## src/rtl/counter_mod_n.sv

```systemverilog
// Parametrised synchronous modulo-N counter ('163 control model) with registered wrap flag.
// Optional down counting is enabled by defining COUNTER_MOD_DOWN_EN.
module counter_mod_n #(
  parameter int          WIDTH   = 8,
  parameter int unsigned MODULUS = 2**WIDTH,
  parameter int unsigned INIT    = 0
) (
  input  logic             clk,
  input  logic             rst,
  input  logic [WIDTH-1:0] d,
  input  logic             pe_n,
  input  logic             cet,
  input  logic             cep,
  input  logic             dir,
  output logic [WIDTH-1:0] q,
  output logic             tc,
  output logic             wrap
);

  if (WIDTH < 1 || MODULUS < 2 || longint'(MODULUS) > (longint'(1) << WIDTH)) begin : g_bad_modulus
    $fatal(1, "counter_mod_n: illegal WIDTH/MODULUS combination");
  end
  if (INIT >= MODULUS) begin : g_bad_init
    $fatal(1, "counter_mod_n: INIT must be below MODULUS");
  end

  // Terminal value held in WIDTH+1 bits so MODULUS = 2**WIDTH stays exact.
  localparam logic [WIDTH:0]   L_TERM   = (WIDTH+1)'(MODULUS - 1);
  localparam logic [WIDTH-1:0] L_TERM_Q = L_TERM[WIDTH-1:0];
  localparam logic [WIDTH-1:0] L_INIT   = WIDTH'(INIT);
  localparam logic [WIDTH:0]   L_ONE    = (WIDTH+1)'(1);

  logic [WIDTH-1:0] r_q;
  logic             r_wrap;

  logic [WIDTH:0]   w_q_ext;
  logic [WIDTH:0]   w_sum;
  logic [WIDTH-1:0] w_up_q;
  logic             w_up_wrap;
  logic [WIDTH-1:0] w_cnt_q;
  logic             w_cnt_wrap;
  logic             w_tc_hit;
  logic             w_unused_bits;

  assign w_q_ext = {1'b0, r_q};
  assign w_sum   = w_q_ext + L_ONE;

  always_comb begin
    w_up_q    = w_sum[WIDTH-1:0];
    w_up_wrap = 1'b0;
    // Anything at or above the terminal value (including loaded out-of-range data) wraps to 0.
    if (w_q_ext >= L_TERM) begin
      w_up_q    = '0;
      w_up_wrap = 1'b1;
    end
  end

`ifdef COUNTER_MOD_DOWN_EN
  logic [WIDTH:0]   w_diff;
  logic [WIDTH-1:0] w_dn_q;
  logic             w_dn_wrap;
  logic             w_unused_diff;

  assign w_diff        = w_q_ext - L_ONE;
  assign w_unused_diff = w_diff[WIDTH];

  always_comb begin
    w_dn_q    = w_diff[WIDTH-1:0];
    w_dn_wrap = 1'b0;
    if (r_q == '0) begin
      w_dn_q    = L_TERM_Q;
      w_dn_wrap = 1'b1;
    end else if (w_q_ext > L_TERM) begin
      // Out-of-range value re-enters the range at the top without flagging a wrap.
      w_dn_q    = L_TERM_Q;
      w_dn_wrap = 1'b0;
    end
  end

  always_comb begin
    w_cnt_q    = dir ? w_up_q    : w_dn_q;
    w_cnt_wrap = dir ? w_up_wrap : w_dn_wrap;
    w_tc_hit   = dir ? (w_q_ext == L_TERM) : (r_q == '0);
  end
`else
  always_comb begin
    w_cnt_q    = w_up_q;
    w_cnt_wrap = w_up_wrap;
    w_tc_hit   = (w_q_ext == L_TERM);
  end
`endif

  assign w_unused_bits = dir ^ w_sum[WIDTH];

  always_ff @(posedge clk) begin
    if (rst) begin
      r_q    <= L_INIT;
      r_wrap <= 1'b0;
    end else if (!pe_n) begin
      r_q    <= d;
      r_wrap <= 1'b0;
    end else if (cet && cep) begin
      r_q    <= w_cnt_q;
      r_wrap <= w_cnt_wrap;
    end else begin
      r_wrap <= 1'b0;
    end
  end

  assign q    = r_q;
  assign wrap = r_wrap;
  assign tc   = cet & w_tc_hit;

endmodule

```

## config.mk

```make
export PLATFORM = asap7
export DESIGN_NAME = counter_mod_n
export DESIGN_NICKNAME = d
export VERILOG_FILES = /design/src/rtl/counter_mod_n.sv
export SDC_FILE = /design/constraint.sdc
export NUM_CORES = 1
export LEC_CHECK = 0
export ABC_AREA = 0
export BUFFER_PORTS_ARGS = -buffer_cell BUFx4_ASAP7_75t_R
export CAP_MARGIN = 20
export CORE_MARGIN = 1.5
export CORE_UTILIZATION = 30
export CORNER = WC
export CTS_BUF_LIST = BUFx8_ASAP7_75t_R
export CTS_CLUSTER_DIAMETER = 5
export DETAILED_ROUTE_END_ITERATION = 7
export PLACE_DENSITY_LB_ADDON = 0.2
export SLEW_MARGIN = 10
export SYNTH_ARGS = -nofsm -noshare
export SYNTH_HDL_FRONTEND = slang
export SYNTH_SLANG_ARGS = --single-unit
```

## constraint.sdc

```tcl
# times in ps, capacitances in fF
create_clock -name clk -period 330 [get_ports clk]
set_clock_uncertainty 20 [all_clocks]
set_input_delay 49.5 -clock clk [delete_from_list [all_inputs] [get_ports clk]]
set_output_delay 49.5 -clock clk [all_outputs]
set_load 1 [all_outputs]
```

==> results of run 1 <==
-- sequential cells by signal (all words and copies together) (netlist names) --
| register | count |
|---|---|
| q | 8 |
| wrap | 1 |
-- power by group --
part / total, W / switching [W] / internal [W]
sequential: 0.0000280 / 0.000000757 / 0.0000272
combinational: 0.0000170 / 0.00000684 / 0.0000100
clock: 0.0000342 / 0.00000967 / 0.0000245
-- metal layers --
| layer | track usage [%] | vias to the layer above | routed length, um | share of wire [%] |
|---|---|---|---|---|
| M7 | 0 | - | 0 | 0 |
| M6 | 0 | 0 | 0 | 0 |
| M5 | 2.11 | 0 | 10 | 5.3 |
| M4 | 2.32 | 12 | 21 | 11 |
| M3 | 6.21 | 45 | 74 | 39 |
| M2 | 8.14 | 358 | 83 | 44 |
| M1 | - | 300 | - | - |
-- logic make-up after synthesis --
logic type      share of synthesized area, %
buf+inv                                 10.7
flops                                   32.7
simple gates                            36.9
compound gates                          13.5
xor+xnor                                6.18
-- worst max path at each step --
stage,start,endpoint,slack (ps),cells after the start
2_1_floorplan,q[4],q[7],-42,5
3_3_place_gp,q[2],tc,-43,5
3_5_place_dp,q[2],tc,-44,5
4_1_cts,q[4],tc,-94,5
5_1_grt,q[3],tc,-103,5
6_report,q[3],tc,-93,5
-- cell usage in the layout, fill, tap and decap left out, drive strengths merged, types with 2 or more instances in the layout --
cell type  count
AND2           5
AND3           6
AO21           3
AO32           3
BUF           37
DFFHQN         9
INV           13
NAND2          2
NOR2           4
OA21           2
OR3            6
OR4            3
XNOR2          3
-- timing repair --
item	4_1_cts	5_1_grt
pin swaps	6	0
endpoints found under the hold margin	1	0
resized for setup	3	0
hold buffers	1	0
setup endpoints to repair	3	6
setup buffers	1	1
-- worst min-delay path, delay by kind of cell --
kind                   cells  cell delay (ps)
buffers and inverters      2               54
AND/OR/NAND/NOR            1               17
-- cell type report --
| cell class | count | area [um2] | share of cell area (%) |
|---|---|---|---|
| multi-input cells | 44 | 4.53 | 36.2 |
| repair buffers | 34 | 3.16 | 25.3 |
| flip-flops and latches | 9 | 2.62 | 21.0 |
| well taps | 36 | 1.05 | 8.39 |
| inverters | 12 | 0.569 | 4.55 |
| clock buffers | 3 | 0.525 | 4.20 |
| clock inverters | 1 | 0.0437 | 0.350 |
-- per-stage QoR --
stage | utilization [%] | setup WS, ps | power [W] | cells
6_report | 50.2 | -93.2 | 0.0000792 | 139
5_1_grt | 50.2 | -103 | 0.0000821 | 139
4_1_cts | 49.9 | -93.9 | 0.0000797 | 138
3_5_place_dp | 46.8 | -43.7 | 0.0000452 | 132
3_3_place_gp | 46.8 | -42.9 | 0.0000451 | 132
2_1_floorplan | - | -42.5 | 0.0000375 | 69
==> results by group, run 1 <==
Global routing
  • First-pass GRT wire length: 319 um
  • Total gr overflow: 0
  • Vias in the first global route: 734
  • GRT Util Overall: 3.77%
  • Largest net degree at the start of global routing: 12

Floorplan
  • Die area: 66.7 um2
  • Die Y: 8.17 um
  • Core area: 24.9 um2
  • Number of I/O pins: 24
  • Die Wd: 8.17 um
  • # rows: 18
  • Starting utilization of the core area: 32.2%

CTS
  • Clock insertion delay at the later pin of the skew report: 59 ps
  • Clock tree buffer depth: 2
  • Clk slew on worst S/H paths: 16 ps
  • CTS Sinks: 9
  • TritonCTS buffer count: 3
  • Root buf cell: BUFx8
  • H-tree levels: 1
  • CTS tree: done

Final layout
  • Fillers: 138
  • Nets: 118
  • Share of post-route cells with drive strength above 1: 49.5%
  • Area delta synth->final: 56.0%
  • Antenna Cells: 0
  • Post-route cell area: 12.5 um2

Setup path
  • Reg2reg start: q[2]
  • Bufs and invs on worst path: 1
  • Worst R2R End: q[4]
  • WP data arrival: 354 ps
  • Kind of critical path: reg2out
  • Crit Path Max Fanout: 2
  • Worst Setup End Kind: output port
  • Delay-heaviest family, CP: simple AND/OR/NAND/NOR gates
  • Critical Path Source Type: flop
  • Worst R2R Path Depth: 7
  • CP peak stage delay: 84 ps
  • CP max-delay cell: OR5x2
  • WP data required: 261 ps
  • CP cell instances: OR3x1 -> OR5x2 -> NOR2x1 -> AND2x2 -> BUFx6f
  • Flop2flop setup slack: -56 ps

STA
  • Hold slack final: 22.3 ps
  • Hold Vio Cnt, Final: 0
  • Unrepaired setup endpoints after global routing: true
  • Slew @ Worst Pin: 121 ps
  • Max-slew violations: 0
  • Tcrit/Tclk final: 128%
  • Setup_tns: -245 ps
  • Slew HR: 62.1%
  • Tmin final: 423 ps
  • Final setup margin: -93.2 ps
  • Fmax: 2360 MHz
  • Setup violators final: 6

Min path
  • WHS Endpoint: q[0]
  • Hold Crit Depth: 3
  • Hold Crit Class: in2reg
  • HP Start: rst

Yosys
  • Ys async rst share: 0%
  • Post-Syn Instances: 69
  • Most common cell in the netlist: INVx1
  • Post-synth top area cell: DFFHQNx1
  • Yosys top cell area share: 32.7%
  • Synthesized flop and latch total: 9
  • Top cells by count, synth: INVx1 (10), DFFHQNx1 (9), AND3x1 (6), OR3x1 (6), AND2x2 (5)
  • Main flop type after synthesis: DFFHQNx1
  • Mapped cell area: 8.02 um2
  • Ys Warns: 1
  • Syn_nets: 83
  • Syn Area/Cell: 0.116 um2
  • Synth area leaders: DFFHQNx1 (33%), AND3x1 (6.5%), OR3x1 (6.5%)
  • Netlist cell types: 23
  • Sequential fraction of the synthesis area: 32.7%

Detailed routing
  • Vias: 715
  • DRC errors left: 0
  • Iteration-0 DRC count of the detailed router: 28
  • Final WL: 190 um
  • Router iterations before antenna repair: 2
  • DR vias/cell: 5.14
  • Drt wl/cell: 1.37 um
  • ANT nets after route: 0

Place
  • Cell area after placement: 11.7 um2
  • Dpl hpwl: 155 um
  • Port bufs: 22
  • RePlAce Congestion: 0.484

Pwr
  • Leakage power: 166 nW
  • Pwr dens: 6330 nW/um2
  • Max IR drop VDD: 0.00338 V

Status
  • Failing checks: negative setup slack
  • Run status: complete, but fails checks

Flow run
  • Max cap viols: 0
Note: power is estimated with default switching activity, not from simulation.
==> run 2, diff against run 1 <==
--- a/config.mk
+++ b/config.mk
@@ -15,6 +15,7 @@
 export CTS_CLUSTER_DIAMETER = 5
 export DETAILED_ROUTE_END_ITERATION = 7
 export PLACE_DENSITY_LB_ADDON = 0.2
+export REMOVE_ABC_BUFFERS = 1
 export SLEW_MARGIN = 10
 export SYNTH_ARGS = -nofsm -noshare
 export SYNTH_HDL_FRONTEND = slang
==> constraint.sdc (replaced) <==
# times in ps, capacitances in fF
create_clock -name clk -period 430 [get_ports clk]
set_clock_uncertainty 20 [all_clocks]
set_input_delay 64.5 -clock clk [delete_from_list [all_inputs] [get_ports clk]]
set_output_delay 64.5 -clock clk [all_outputs]
set_load 1 [all_outputs]
==> run 2 against run 1 <==
  * Utilization down 1.5 points
  * Critical path depth unchanged
  * The run still ends with negative setup slack unresolved
  * Highest routed layer unchanged
  * Clock-buffer cell count is the same
  * Largest cell class unchanged
  * Global-route usage shrank 0.25 points
==> results by group, run 2 (synthesis gave the netlist of run 1 again) <==
Place
  • Dpl hpwl: 146 um
  • Port bufs: 22
  • RePlAce Congestion: 0.470
  • Cell area after placement: 11.4 um2

Setup path
  • Bufs and invs on worst path: 1
  • CP max-delay cell: DFFHQNx1
  • Crit Path Max Fanout: 2
  • Kind of critical path: reg2out
  • Delay-heaviest family, CP: simple AND/OR/NAND/NOR gates
  • Critical Path Source Type: flop
  • CP peak stage delay: 79 ps
  • WP data required: 346 ps
  • WP data arrival: 350 ps
  • Worst Setup End Kind: output port
  • CP cell instances: OR3x1 -> OR5x2 -> NOR2x1 -> AND2x2 -> BUFx6f

CTS
  • CTS Sinks: 9
  • Clock tree buffer depth: 2
  • Clk slew on worst S/H paths: 16 ps
  • Clock insertion delay at the later pin of the skew report: 59 ps
  • H-tree levels: 1
  • Root buf cell: BUFx8
  • TritonCTS buffer count: 3
  • CTS tree: done

STA
  • Slew @ Worst Pin: 117 ps
  • Unrepaired setup endpoints after global routing: true
  • Hold slack final: 14.7 ps
  • Max-slew violations: 0
  • Fmax: 2300 MHz
  • Final setup margin: -4.19 ps
  • Hold Vio Cnt, Final: 0
  • Tcrit/Tclk final: 101%
  • Tmin final: 434 ps
  • Setup violators final: 1
  • Slew HR: 63.4%

Status
  • Run status: complete, but fails checks
  • Failing checks: negative setup slack

Flow run
  • Max cap viols: 0

Final layout
  • Post-route cell area: 12.1 um2
  • Share of post-route cells with drive strength above 1: 45.9%
  • Commonest non-fill, non-tap cell in the layout: BUFx4
  • Nets: 113
  • Area delta synth->final: 51.3%
  • Most frequent cells in the layout: BUFx4 (21), INVx1 (11), DFFHQNx1 (9)
  • Fillers: 147
  • Largest register FFs: 8
  • Antenna Cells: 0

Pwr
  • Pwr dens: 4940 nW/um2
  • Max IR drop VDD: 0.00411 V
  • Leakage power: 159 nW

Global routing
  • Total gr overflow: 0
  • Vias in the first global route: 696
  • First-pass GRT wire length: 302 um
  • GRT Util Overall: 3.52%
  • Largest net degree at the start of global routing: 12

Floorplan
  • Die Y: 8.17 um
  • Starting utilization of the core area: 32.2%
  • Core area: 24.9 um2
  • # rows: 18
  • Number of I/O pins: 24
  • Die area: 66.7 um2
  • Die Wd: 8.17 um

Detailed routing
  • Router iterations before antenna repair: 2
  • Final WL: 181 um
  • DR vias/cell: 5.03
  • Iteration-0 DRC count of the detailed router: 24
  • Vias: 674
  • Drt wl/cell: 1.35 um
  • ANT nets after route: 0
  • DRC errors left: 0

Min path
  • Hold Crit Class: in2reg
[run 2: through the flow]
step | util [%] | setup TNS, ps | power (W) | worst slack (ps) | std cells
after global routing | 48.7 | -10.2 | 0.0000616 | -10.2 | 134
after global placement | 45.6 | 0 | 0.0000343 | 33.4 | 128
after CTS | 48.7 | -7.03 | 0.0000604 | -7.03 | 134
final | 48.7 | -4.19 | 0.0000600 | -4.19 | 134
after detailed placement | 45.6 | 0 | 0.0000344 | 29.2 | 128
after floorplan | - | 0 | 0.0000283 | 46.9 | 65
[run 2: routing by layer]
layer	GRT usage (%)	wire length, um	part of all wire (%)
M7	0	0	0
M6	0	0	0
M5	1.18	10	5.5
M4	2.75	18	9.9
M3	6.44	76	42
M2	7.02	75	41
[run 2: cell type report]
type	count	area (um2)	share of cell area [%]
Tap cell	36	1.05	8.65
Sequential cell	9	2.62	21.6
Inverter	12	0.554	4.57
Multi-Input combinational cell	44	4.53	37.4
Timing Repair Buffer	29	2.80	23.1
Clock buffer	3	0.525	4.33
Clock inverter	1	0.0437	0.361
[run 2: worst paths after layout]
| kind | slack [ps] | depth (start not counted) | from | to |
|---|---|---|---|---|
| worst min register to register | 107 | 3 | q[4] | q[4] |
| worst max register to register | 79 | 5 | q[3] | q[7] |
| worst min-delay path | 15 | 2 | rst | q[0] |
| worst max-delay path | -4 | 5 | q[3] | tc |
[run 2: repair_timing]
item | CTS | global route
pin swaps | 3 | 1
resized for setup | 2 | 0
setup buffers | 2 | 0
endpoints found under the setup margin | 1 | 1
gates cloned | 0 | 0
hold buffers | 0 | 0
[run 2: where the power goes]
part	leakage (nW)	internal, W	switching (W)
combinational	125	0.00000711	0.00000493
sequential	24.7	0.0000209	0.000000701
clock	10.3	0.0000188	0.00000738
total	159	0.0000468	0.0000130
==> run 3, diff against run 2 <==
--- a/config.mk
+++ b/config.mk
@@ -8,7 +8,7 @@
 export ABC_AREA = 0
 export BUFFER_PORTS_ARGS = -buffer_cell BUFx4_ASAP7_75t_R
 export CAP_MARGIN = 20
-export CORE_MARGIN = 1.5
+export CORE_MARGIN = 2
 export CORE_UTILIZATION = 30
 export CORNER = WC
 export CTS_BUF_LIST = BUFx8_ASAP7_75t_R
==> run 3 against run 2 <==
  * The flow still finishes with violations (negative setup slack)
  * Maximum frequency fell by 1.2%
  * Flip-flop and latch count is the same
  * Register-to-register slack worse by 13 ps
  * Hold slack got worse by 0.62 ps
  * Sequential share of layout area is the same
  * Design area did not move
  * Non-clock buffer count unchanged
  * Setup slack worse by 5.4 ps
  * Die area rose by 26%
  * Clock-buffer cell count stayed put
  * Clock power is essentially flat
  * Routed wire length increased by 5.5%
  * Largest power group unchanged
  * Highest routed layer unchanged
==> results by group, run 3 (synthesis gave the netlist of run 1 again) <==
Global routing
  • Total gr overflow: 0
  • Largest net degree at the start of global routing: 12
  • Vias in the first global route: 674
  • GRT Util Overall: 2.87%
  • First-pass GRT wire length: 309 um

STA
  • Max-slew violations: 0
  • Setup violators final: 1
  • Slew HR: 63.4%
  • Tmin final: 440 ps
  • Tcrit/Tclk final: 102%
  • Final setup margin: -9.62 ps
  • Hold Vio Cnt, Final: 0
  • Slew @ Worst Pin: 117 ps
  • Fmax: 2270 MHz
  • Unrepaired setup endpoints after global routing: true

Place
  • Port bufs: 22
  • Pre-CTS setup slack: 33.5 ps
  • Dpl hpwl: 158 um
  • RePlAce Congestion: 0.483

Setup path
  • WP data required: 346 ps
  • Critical Path Source Type: flop
  • Kind of critical path: reg2out
  • Worst Setup End Kind: output port
  • Crit Path Max Fanout: 2
  • WP data arrival: 355 ps

CTS
  • Clock tree buffer depth: 2
  • Root buf cell: BUFx8
  • H-tree levels: 1
  • TritonCTS buffer count: 3
  • CTS tree: done
  • CTS Sinks: 9
  • Clock insertion delay at the later pin of the skew report: 59 ps
  • Cts hold-fix bufs: 0
  • Clk slew on worst S/H paths: 16 ps

Detailed routing
  • Iteration-0 DRC count of the detailed router: 21
  • Final WL: 191 um
  • Router iterations before antenna repair: 2
  • DR vias/cell: 5.14
  • ANT nets after route: 0
  • Vias: 689
  • Drt wl/cell: 1.43 um
  • DRC errors left: 0

Pwr
  • Fraction of power consumed by sequential logic: 36.0%
  • Pwr dens: 4940 nW/um2
  • Comb power frac: 20.3%
  • Total power: 0.0000600 W
  • P_int: 0.0000468 W
  • Max IR drop VDD: 0.00201 V
  • Clock share of power: 43.7%
  • Switch Pwr: 0.0000130 W
  • Switching Share: 21.7%
  • Leakage power: 160 nW

Floorplan
  • Die Wd: 9.17 um
  • Die area: 84.1 um2
  • Die Y: 9.17 um
  • Number of I/O pins: 24
  • Starting utilization of the core area: 32.5%
  • # rows: 18
  • Core area: 24.7 um2

Final layout
  • Most frequent cells in the layout: BUFx4 (21), INVx1 (11), DFFHQNx1 (9)
  • Commonest non-fill, non-tap cell in the layout: BUFx4
  • Share of post-route cells with drive strength above 1: 45.9%
  • Nets: 113
  • Area delta synth->final: 51.3%
  • Antenna Cells: 0
  • Largest register FFs: 8

Min path
  • Hold Crit Class: in2reg

Status
  • Run status: complete, but fails checks
  • Failing checks: negative setup slack

Flow run
  • Max cap viols: 0
-- run 3: critical path, stage by stage (launching register included) --
cell      delay, ps
DFFHQNx1         78
OR3x1            53
OR5x2            84
NOR2x1           24
AND2x2           34
BUFx6f           23
-- run 3: area by class of cell --
class                           count  area (um2)
Fill cell                         137        12.5
Tap cell                           36        1.05
Clock inverter                      1      0.0437
Sequential cell                     9        2.62
Timing Repair Buffer               29        2.80
Clock buffer                        3       0.525
Multi-Input combinational cell     44        4.53
Inverter                           12       0.554
-- run 3: path summary, 6_finish.rpt --
| check | startpoint | endpoint | slack, ps | cells past startpoint |
|---|---|---|---|---|
| max | q[2] | tc | -10 | 5 |
| min | rst | q[0] | 14 | 2 |
| min reg2reg | q[4] | q[4] | 108 | 3 |
| max reg2reg | q[2] | wrap | 66 | 6 |
-- run 3: power by group through the flow --
stage                      logic [W]  registers (W)  clock network (W)
after floorplan           0.00000562      0.0000226                  0
after global placement     0.0000122      0.0000221                  0
after detailed placement   0.0000122      0.0000221                  0
after CTS                  0.0000123      0.0000216          0.0000266
after global routing       0.0000128      0.0000217          0.0000270
final                      0.0000121      0.0000216          0.0000262
-- run 3: per-stage QoR --
stage               util (%)  area (um2)  TNS, ps  hold WS (ps)  std cells
floorplan                  -        7.71        0          39.4         65
global placement        46.1        11.4        0          77.9        128
detailed placement      46.1        11.4        0          78.3        128
CTS                     48.9        12.1    -9.65          13.9        133
global route            49.2        12.1    -17.6          15.7        134
finish                  49.2        12.1    -9.62          14.1        134
-- run 3: routing by layer --
metal  global-route usage, %  wire [um]
M6                         0          0
M3                      4.83         83
M2                      5.90         77
M5                      1.58         10
M4                      1.89         20
M7                         0          0
-- run 3: timing repair --
item / in CTS / in global routing
setup endpoints to repair: 1 / 1
gates resized for setup: 2 / 0
pin swaps: 3 / 0
setup buffers: 1 / 1
